--- config.mk ---
export PLATFORM = ihp-sg13g2
export DESIGN_NAME = speech_frame_ctrl
export DESIGN_NICKNAME = d
export VERILOG_FILES = /design/src/rtl/speech_pkg.sv /design/src/rtl/spi_pin_sync.sv /design/src/rtl/speech_frame_ctrl.sv
export SDC_FILE = /design/constraint.sdc
export NUM_CORES = 1
export LEC_CHECK = 0
export BUFFER_PORTS_ARGS = -buffer_cell sg13g2_buf_2
export CAP_MARGIN = 10
export CORE_MARGIN = 20
export CORE_UTILIZATION = 40
export CTS_CLUSTER_SIZE = 7
export DETAILED_ROUTE_END_ITERATION = 8
export SYNTH_ARGS = -nofsm -noshare
export SYNTH_HDL_FRONTEND = slang
export SYNTH_HIERARCHICAL = 1
export SYNTH_SLANG_ARGS = --single-unit
--- constraint.sdc ---
create_clock -name clk -period 1.8 [get_ports clk]
set_clock_uncertainty 0.1 [all_clocks]
set_input_delay 0.18 -clock clk [delete_from_list [all_inputs] [get_ports clk]]
set_output_delay 0.18 -clock clk [all_outputs]
set_load 0.01 [all_outputs]
--- src/rtl/speech_pkg.sv ---
// Shared types for the speech recognizer SPI frame controller.
// Holds the frame FSM state enum and the byte/result widths.
package speech_pkg;

    typedef enum logic [2:0] {
        IDLE    = 3'd0,
        RECEIVE = 3'd1,
        PROCESS = 3'd2,
        READY   = 3'd3,
        SEND    = 3'd4
    } fstate_t;

    localparam int BYTE_W   = 8;
    localparam int RESULT_W = 4;

endpackage

--- src/rtl/spi_pin_sync.sv ---
// Brings the asynchronous SPI pins into the clk domain and finds edges.
// Ports: clk, reset, sck/ss/sdi pins in; registered sck/ss edge
// pulses, synchronized ss level (ss_s) and data (sdi_s) out.
module spi_pin_sync (
    input  logic clk,
    input  logic reset,
    input  logic sck,
    input  logic ss,
    input  logic sdi,
    output logic sck_rise,
    output logic sck_fall,
    output logic ss_rise,
    output logic ss_fall,
    output logic ss_s,
    output logic sdi_s
);

    logic [1:0] sck_m;
    logic [1:0] ss_m;
    logic [1:0] sdi_m;
    logic       sck_q;
    logic       ss_q;

    // Edge pulses are registered, so pin-to-pulse is three clk edges.
    always_ff @(posedge clk or posedge reset) begin
        if (reset) begin
            sck_m    <= '0;
            ss_m     <= '0;
            sdi_m    <= '0;
            sck_q    <= 1'b0;
            ss_q     <= 1'b0;
            sck_rise <= 1'b0;
            sck_fall <= 1'b0;
            ss_rise  <= 1'b0;
            ss_fall  <= 1'b0;
        end else begin
            sck_m    <= {sck_m[0], sck};
            ss_m     <= {ss_m[0], ss};
            sdi_m    <= {sdi_m[0], sdi};
            sck_q    <= sck_m[1];
            ss_q     <= ss_m[1];
            sck_rise <= sck_m[1] & ~sck_q;
            sck_fall <= ~sck_m[1] & sck_q;
            ss_rise  <= ss_m[1] & ~ss_q;
            ss_fall  <= ~ss_m[1] & ss_q;
        end
    end

    assign ss_s  = ss_m[1];
    assign sdi_s = sdi_m[1];

endmodule

--- src/rtl/speech_frame_ctrl.sv ---
// SPI frame controller: captures NSAMPLES bytes into the sample buffer,
// starts the comparison engine and returns its result in a read frame.
// Ports: clk, reset; SPI pins sck/ss/sdi/sdo; buffer write port
// buf_we/buf_addr/buf_wdata; engine start/done/result; busy, err, led.
module speech_frame_ctrl
    import speech_pkg::*;
#(
    parameter int NSAMPLES = 2000,
    parameter int ADDRW    = 11
) (
    input  logic                clk,
    input  logic                reset,
    input  logic                sck,
    input  logic                ss,
    input  logic                sdi,
    output logic                sdo,
    output logic                buf_we,
    output logic [ADDRW-1:0]    buf_addr,
    output logic [BYTE_W-1:0]   buf_wdata,
    output logic                start,
    input  logic                done,
    input  logic [RESULT_W-1:0] result,
    output logic                busy,
    output logic                err,
    output logic [BYTE_W-1:0]   led
);

    localparam logic [ADDRW-1:0] LAST = ADDRW'(NSAMPLES - 1);
    localparam int PAD_W = BYTE_W - RESULT_W;

    fstate_t state;
    fstate_t state_n;

    logic sck_rise;
    logic sck_fall;
    logic ss_rise;
    logic ss_fall;
    logic ss_s;
    logic sdi_s;

    logic [BYTE_W-1:0]   shreg;
    logic [BYTE_W-1:0]   tx_byte;
    logic [BYTE_W-1:0]   byte_in;
    logic [2:0]          bitcnt;
    logic [ADDRW-1:0]    waddr;
    logic [RESULT_W-1:0] res_q;
    logic                last_wr;

    spi_pin_sync u_sync (
        .clk      (clk),
        .reset    (reset),
        .sck      (sck),
        .ss       (ss),
        .sdi      (sdi),
        .sck_rise (sck_rise),
        .sck_fall (sck_fall),
        .ss_rise  (ss_rise),
        .ss_fall  (ss_fall),
        .ss_s     (ss_s),
        .sdi_s    (sdi_s)
    );

    assign byte_in = {shreg[BYTE_W-2:0], sdi_s};
    // The final byte's write strobe is what ends the capture frame.
    assign last_wr = buf_we && (buf_addr == LAST);

    always_ff @(posedge clk or posedge reset) begin
        if (reset) state <= IDLE;
        else       state <= state_n;
    end

    always_comb begin
        state_n = state;
        unique case (state)
            IDLE:    if (ss_rise) state_n = RECEIVE;
            RECEIVE: begin
                if (last_wr)      state_n = PROCESS;
                else if (ss_fall) state_n = IDLE;
            end
            PROCESS: if (done)    state_n = READY;
            READY:   if (ss_rise) state_n = SEND;
            SEND:    if (ss_fall) state_n = IDLE;
            default:              state_n = IDLE;
        endcase
    end

    always_comb begin
        sdo  = 1'b0;
        busy = 1'b0;
        unique case (state)
            RECEIVE: busy = 1'b1;
            PROCESS: busy = 1'b1;
            SEND:    sdo  = tx_byte[BYTE_W-1];
            default: ;
        endcase
    end

    always_ff @(posedge clk or posedge reset) begin
        if (reset) begin
            buf_we    <= 1'b0;
            buf_addr  <= '0;
            buf_wdata <= '0;
            start     <= 1'b0;
            err       <= 1'b0;
            led       <= '0;
            shreg     <= '0;
            tx_byte   <= '0;
            bitcnt    <= '0;
            waddr     <= '0;
            res_q     <= '0;
        end else begin
            buf_we <= 1'b0;
            start  <= 1'b0;
            unique case (state)
                IDLE: begin
                    if (ss_rise) begin
                        err    <= 1'b0;
                        waddr  <= '0;
                        bitcnt <= '0;
                    end
                end
                RECEIVE: begin
                    if (last_wr) begin
                        start <= 1'b1;
                    end else if (ss_fall) begin
                        err <= 1'b1;
                    end else if (sck_rise && ss_s) begin
                        shreg  <= byte_in;
                        bitcnt <= bitcnt + 3'd1;
                        if (bitcnt == 3'd7) begin
                            buf_we    <= 1'b1;
                            buf_addr  <= waddr;
                            buf_wdata <= byte_in;
                            led       <= byte_in;
                            waddr     <= waddr + ADDRW'(1);
                        end
                    end
                end
                PROCESS: begin
                    if (done) begin
                        tx_byte <= {{PAD_W{1'b0}}, result};
                        res_q   <= result;
                    end
                end
                READY: begin
                    if (ss_rise) bitcnt <= '0;
                end
                SEND: begin
                    if (sck_fall && ss_s) begin
                        bitcnt <= bitcnt + 3'd1;
                        // Reload after each byte so the master can
                        // keep reading the same result.
                        if (bitcnt == 3'd7)
                            tx_byte <= {{PAD_W{1'b0}}, res_q};
                        else
                            tx_byte <= {tx_byte[BYTE_W-2:0], 1'b0};
                    end
                end
                default: ;
            endcase
        end
    end

endmodule

# Yosys cells after proc, flatten, opt, wreduce, memory -nomap -nowiden
# Cells that the tools add are included.
dict set report word_totals {
  register_bits 70
  output_inout_bits 32
  word_cells 100
}
dict set report classes {
  n_addsub 2
  n_eq_ne 16
  n_mux 35
  bitwise_logic 10
  reduce_logical 17
}
# cell n
set ops {}
lappend ops {{$mux W11} 5}
lappend ops {{$mux W3} 10}
lappend ops {{$mux W8} 3}
lappend ops {{$pmux W11 S2} 1}
lappend ops {{$pmux W8 S2} 1}
lappend ops {{$pmux W3 S5} 1}
lappend ops {{$mux W1} 12}
lappend ops {{$ne A2 B2 Y1 const B} 6}
lappend ops {{$reduce_and A6 Y1} 2}
lappend ops {{$add A11 B1 Y11 const B} 1}
lappend ops {{$eq A11 B11 Y1 const B} 1}
lappend ops {{$pmux W3 S3} 1}
lappend ops {{$ne A2 B1 Y1 const B} 4}
lappend ops {{$reduce_and A4 Y1} 2}
lappend ops {{$eq A3 B2 Y1 const B} 2}
lappend ops {{$eq A3 B3 Y1 const B} 2}
lappend ops {{$not A1 Y1} 6}
lappend ops {{$reduce_and A3 Y1} 2}
lappend ops {{$reduce_and A5 Y1} 1}
lappend ops {{$and A1 B1 Y1} 4}
lappend ops {{$reduce_bool A2 Y1} 2}
lappend ops {{$reduce_or A2 Y1} 2}
lappend ops {{$add A3 B1 Y3 const B} 1}
lappend ops {{$eq A3 B1 Y1 const B} 1}
lappend ops {{5 further kinds} 7}

# Depth between registers and ports, before layout
dict set report logic_depth {
  ltp_word 6
  mapped_depth 8
  mapped_depth_nobuf 5
}

# Cells and area by module
# The synthesis kept the hierarchy.
# mod instances cells_per_inst area_per_inst_um2
set by_module_without_submodules {}
lappend by_module_without_submodules {speech_frame_ctrl 1 272 5145.4}
lappend by_module_without_submodules {spi_pin_sync 1 17 629.6}

# Worst setup path after synthesis
# No wires, ideal clock.
dict set report synth_path {
  path_type {reg2reg}
  from {reg state[2]}
  to {reg bitcnt[0]}
  arrival_ns 0.996
  t_required_ns 1.578
  setup_slack_ns 0.582
  stages_incl_launch_ff 8
  path_buffers 2
  cell_sequence {dfrbpq_1 nand2b_2 or2_1 buf_4 or4_1 buf_2 nand2_1 mux2_1}
}
dict set report synth_between {
  elab_chain_len 4
}
# item line_no
set synth_lines {}
lappend synth_lines {{start: declaration} speech_frame_ctrl.sv:31} ;# fstate_t state;
lappend synth_lines {{start signal: assignment} speech_frame_ctrl.sv:69} ;# else state <= state_n;
lappend synth_lines {{$eq A3 B2 Y1 or $logic_not A3 Y1 (tied branches)} speech_frame_ctrl.sv:114} ;# unique case (state)
lappend synth_lines {{$reduce_or A2 Y1 (no source line)} n/a}
lappend synth_lines {{$ne A2 B1 Y1 (no source line) or $reduce_bool A3 Y1 (tied branches)} n/a}
lappend synth_lines {{$reduce_and A6 Y1 (no source line)} n/a}
lappend synth_lines {{end signal: assignment} speech_frame_ctrl.sv:129} ;# bitcnt <= bitcnt + 3'd1;
lappend synth_lines {{end signal: assignment} speech_frame_ctrl.sv:150} ;# bitcnt <= bitcnt + 3'd1;
lappend synth_lines {{end: declaration} speech_frame_ctrl.sv:44} ;# logic [2:0] bitcnt;
# Parallel ways exist; a longest one is shown, timed or not.
# A chain may end at the register's enable or synchronous reset.

# Final worst setup path
dict set report layout_path {
  from {reg state[1]}
  to {out sdo}
}
dict set report layout_between {
  elab_chain_len 2
}
# item line_no
set layout_lines {}
lappend layout_lines {{$eq A3 B3 Y1} speech_frame_ctrl.sv:90} ;# unique case (state)
lappend layout_lines {{$mux W1} speech_frame_ctrl.sv:90}
lappend layout_lines {{end: declaration} speech_frame_ctrl.sv:16} ;# output logic sdo,
# Every way passes these cells.

==> impl_metrics.toml <==
[outcome]
status = "finished, violations left"
violations = "max-fanout violations"

[placed_design]
finalWeightedCongestion = 0.5099
place_inst = 334
port_buffers = 41
dp_slack_ns = 0.2941
place_area_mm2 = 0.006131
hpwl_mm = 6.900

[sta]
slew-limit-headroom_pct = 90.26
rsz0062_at_grt = "false"
holdWs_ns = 0.07438
final_hold_viol_count = 0
setup_viol = 0
worst_slack_ns = 0.2725
min_period_ns = 1.528
final-max-slew-violation-count = 0
drv_fanout = 1
tns_ns = 0
max_slew.worst_pin.slew_ns = 0.2442
max_freq_ghz = 0.6547
finalCritPeriodShare_pct = 84.86

[clock_network]
path_clk_slew_ns = 0.03
cts_buffer_depth = 2
cts_buffers = 17
tritoncts = "built"
cts_sinks = 70
clock_latency_ns = 0.33
clockRootBuffer = "buf_4"
h-tree-depth = 4

[synthesis]
synth_mux_area_share_pct = 12.88
synth_area_mm2 = 0.005775
synth_nets = 299
synth_xor_area_share_pct = 0.2513
ys_warn_count = 4
synth-compound-area-share_pct = 7.505
synth_comb_area_leader = "simple AND/OR/NAND/NOR gates"
ys_seq_area_share_pct = 59.38
synth-simple-area-share_pct = 15.08
synth-seq-cells = 70
netlist_instances = 289
synth.avg_cell_area_um2 = 19.98
synth_cell_types = 32

[floorplanning]
start_util_pct = 41.07
n_tap_cell = 0
core_area_mm2 = 0.01406
pin_count = 42
die_area_mm2 = 0.02565
rows = 31
chipWidth_um = 160.2
die_h_um = 160.2

[power_and_ir_drop]
ir_drop_mv = 7.902
power.total_mw = 3.394
power.density_mw_per_mm2 = 507.2
power.leakage_nw = 499.0

[routing]
routed-wl-metal3_mm = 4.275
metal4_wirelength_um = 107
viasPerCell = 6.136
postRouteAntennaNets = 0
drc = 0
post_drt_wl_per_cell_um = 25.04
totalWireLength_mm = 9.214
drt_iter0_markers = 169
drt-metal2-wl_mm = 4.831
firstDrtPassIters = 4
vias = 2258

[worst_setup_path]
crit_buf_inv = 2
crit_chain = "buf_1 -> nor2b_1 -> and2_1 -> and2_1 -> buf_2"
cp_top_family = "simple AND/OR/NAND/NOR gates"
cp_slowest_stage_delay_ns = 0.22
crit_required_ns = 1.52
r2r-start = "buf_addr[9]$_DFFE_PP0P_"
critPathLaunch = "state[1]$_DFFE_PP0P_"
worstPathMaxFanout = 6
critPathKind = "reg2out"
critical_path.endpoint_type = "primary output"
path_common_cell = "and2_1"
start_kind = "register"
crit_arrival_ns = 1.25
crit_slowest_cell = "dfrbpq_1"

[final_layout]
antenna_cells = 0
drive_gt1_share_pct = 18.75
multi_input_area_mm2 = 0.002063
fillers = 809
instances_no_fill = 368
nets = 370
area_growth_pct = 15.87
final_util_pct = 47.59
regArea_mm2 = 0.003429
fin_area_mm2 = 0.006692

[global_routing]
grt_start_max_net_pins = 17
grt_pass1_wl_mm = 14.92
track_usage_pct = 5.081
grt_pass1_vias = 2372
antenna_found_initial = 0
gr-total-overflow = 0

[hold_path]
hp-class = "in2async"

[flow_run]
cap_violations = 0
[Yosys cell counts, drive strengths merged]
master   n  share of area (%)
a22oi    6                1.1
mux2    41                 13
nand3b   1               0.22
or4      3               0.75
nor2b   11                1.7
a221oi   1               0.25
buf     18                3.1
inv     19                1.8
nor3     3               0.47
nand4   10                1.9
o21ai   20                3.1
xnor2    1               0.25
nand3    5               0.79
and2     8                1.3
nand2   22                2.8
and3     2               0.44
nor4     1               0.19
dfrbpq  70                 59
a21o     2               0.44
nand2b   6                1.0
a21oi   15                2.5
and4     1               0.25
nor2    21                2.9
or2      2               0.35
[worst reg2reg max path: stages, from the launching register on]
cell and delay [ns]:
dfrbpq_1 0.20, nand4_1 0.20, or4_1 0.30, nand2_2 0.08, nor2b_1 0.07, buf_1 0.13, buf_2 0.15, mux2_1 0.15
[final cells by class]
class	instances	share of cell area (%)
multi-input cells	182	30.83
clock inverters	10	0.8134
clock buffers	17	5.857
inverters	19	1.546
repair buffers	70	9.707
flip-flops and latches	70	51.25
[state kept, by name, indices dropped and copies added, names as in the netlist, 3 cells and up]
name      cells
bitcnt        3
buf_addr     11
led           8
res_q         4
shreg         7
state         3
tx_byte       8
waddr        11
[cells by family after synthesis]
group | Yosys count
AND/OR/NAND/NOR | 96
AO/OA/AOI/OAI | 44
buffers and inverters | 37
multiplexers | 41
XOR/XNOR | 1
flip-flops | 70
[layer usage]
layer   up-vias  track usage [%]  share of wire (%)
Metal1     1204                -                  -
Metal3       25            8.596                 46
Metal4        0                0                1.2
Metal5        -                0                  0
Metal2     1029            12.12                 52
[path summary, 6_finish.rpt]
kind	cells past startpoint	slack, ns	to
setup / recovery	5	0.27	sdo
hold / removal	2	0.07	u_sync/sdi_m[0]$_DFF_PP0_
setup reg to reg	7	0.29	led[3]$_DFFE_PP0P_
hold reg to reg	0	0.09	u_sync/sck_m[1]$_DFF_PP0_
max in group asynchronous	4	0.97	buf_addr[2]$_DFFE_PP0P_
min in group clk	0	0.09	u_sync/sck_m[1]$_DFF_PP0_
[report_power, final]
group	internal, mW	switching [mW]
Combinational	0.0576	0.0637
Clock	0.685	0.429
Sequential	2.13	0.0238
Total	2.88	0.516
[placed cells by master (no fill, tap or decap), types with 2 or more instances in the layout]
cell / count
buf_2: 43
a21oi_2: 2
o21ai_1: 20
nor3_1: 3
a21o_1: 2
buf_8: 16
mux2_1: 41
a22oi_1: 6
a21oi_1: 13
nand3_1: 5
dlygate4sd3_1: 7
nand4_1: 10
nand2_1: 21
inv_1: 29
nor2_1: 17
nor2b_1: 11
and3_1: 2
nor2_2: 4
and2_1: 8
or4_1: 3
nand2b_1: 5
buf_1: 20
dfrbpq_1: 70
[repair_timing]
item	in CTS	in global routing
setup buffers	0	0
hold endpoints to repair	8	0
resized for setup	0	0
hold buffers	7	0
Note: power is estimated with default switching activity, not from simulation.
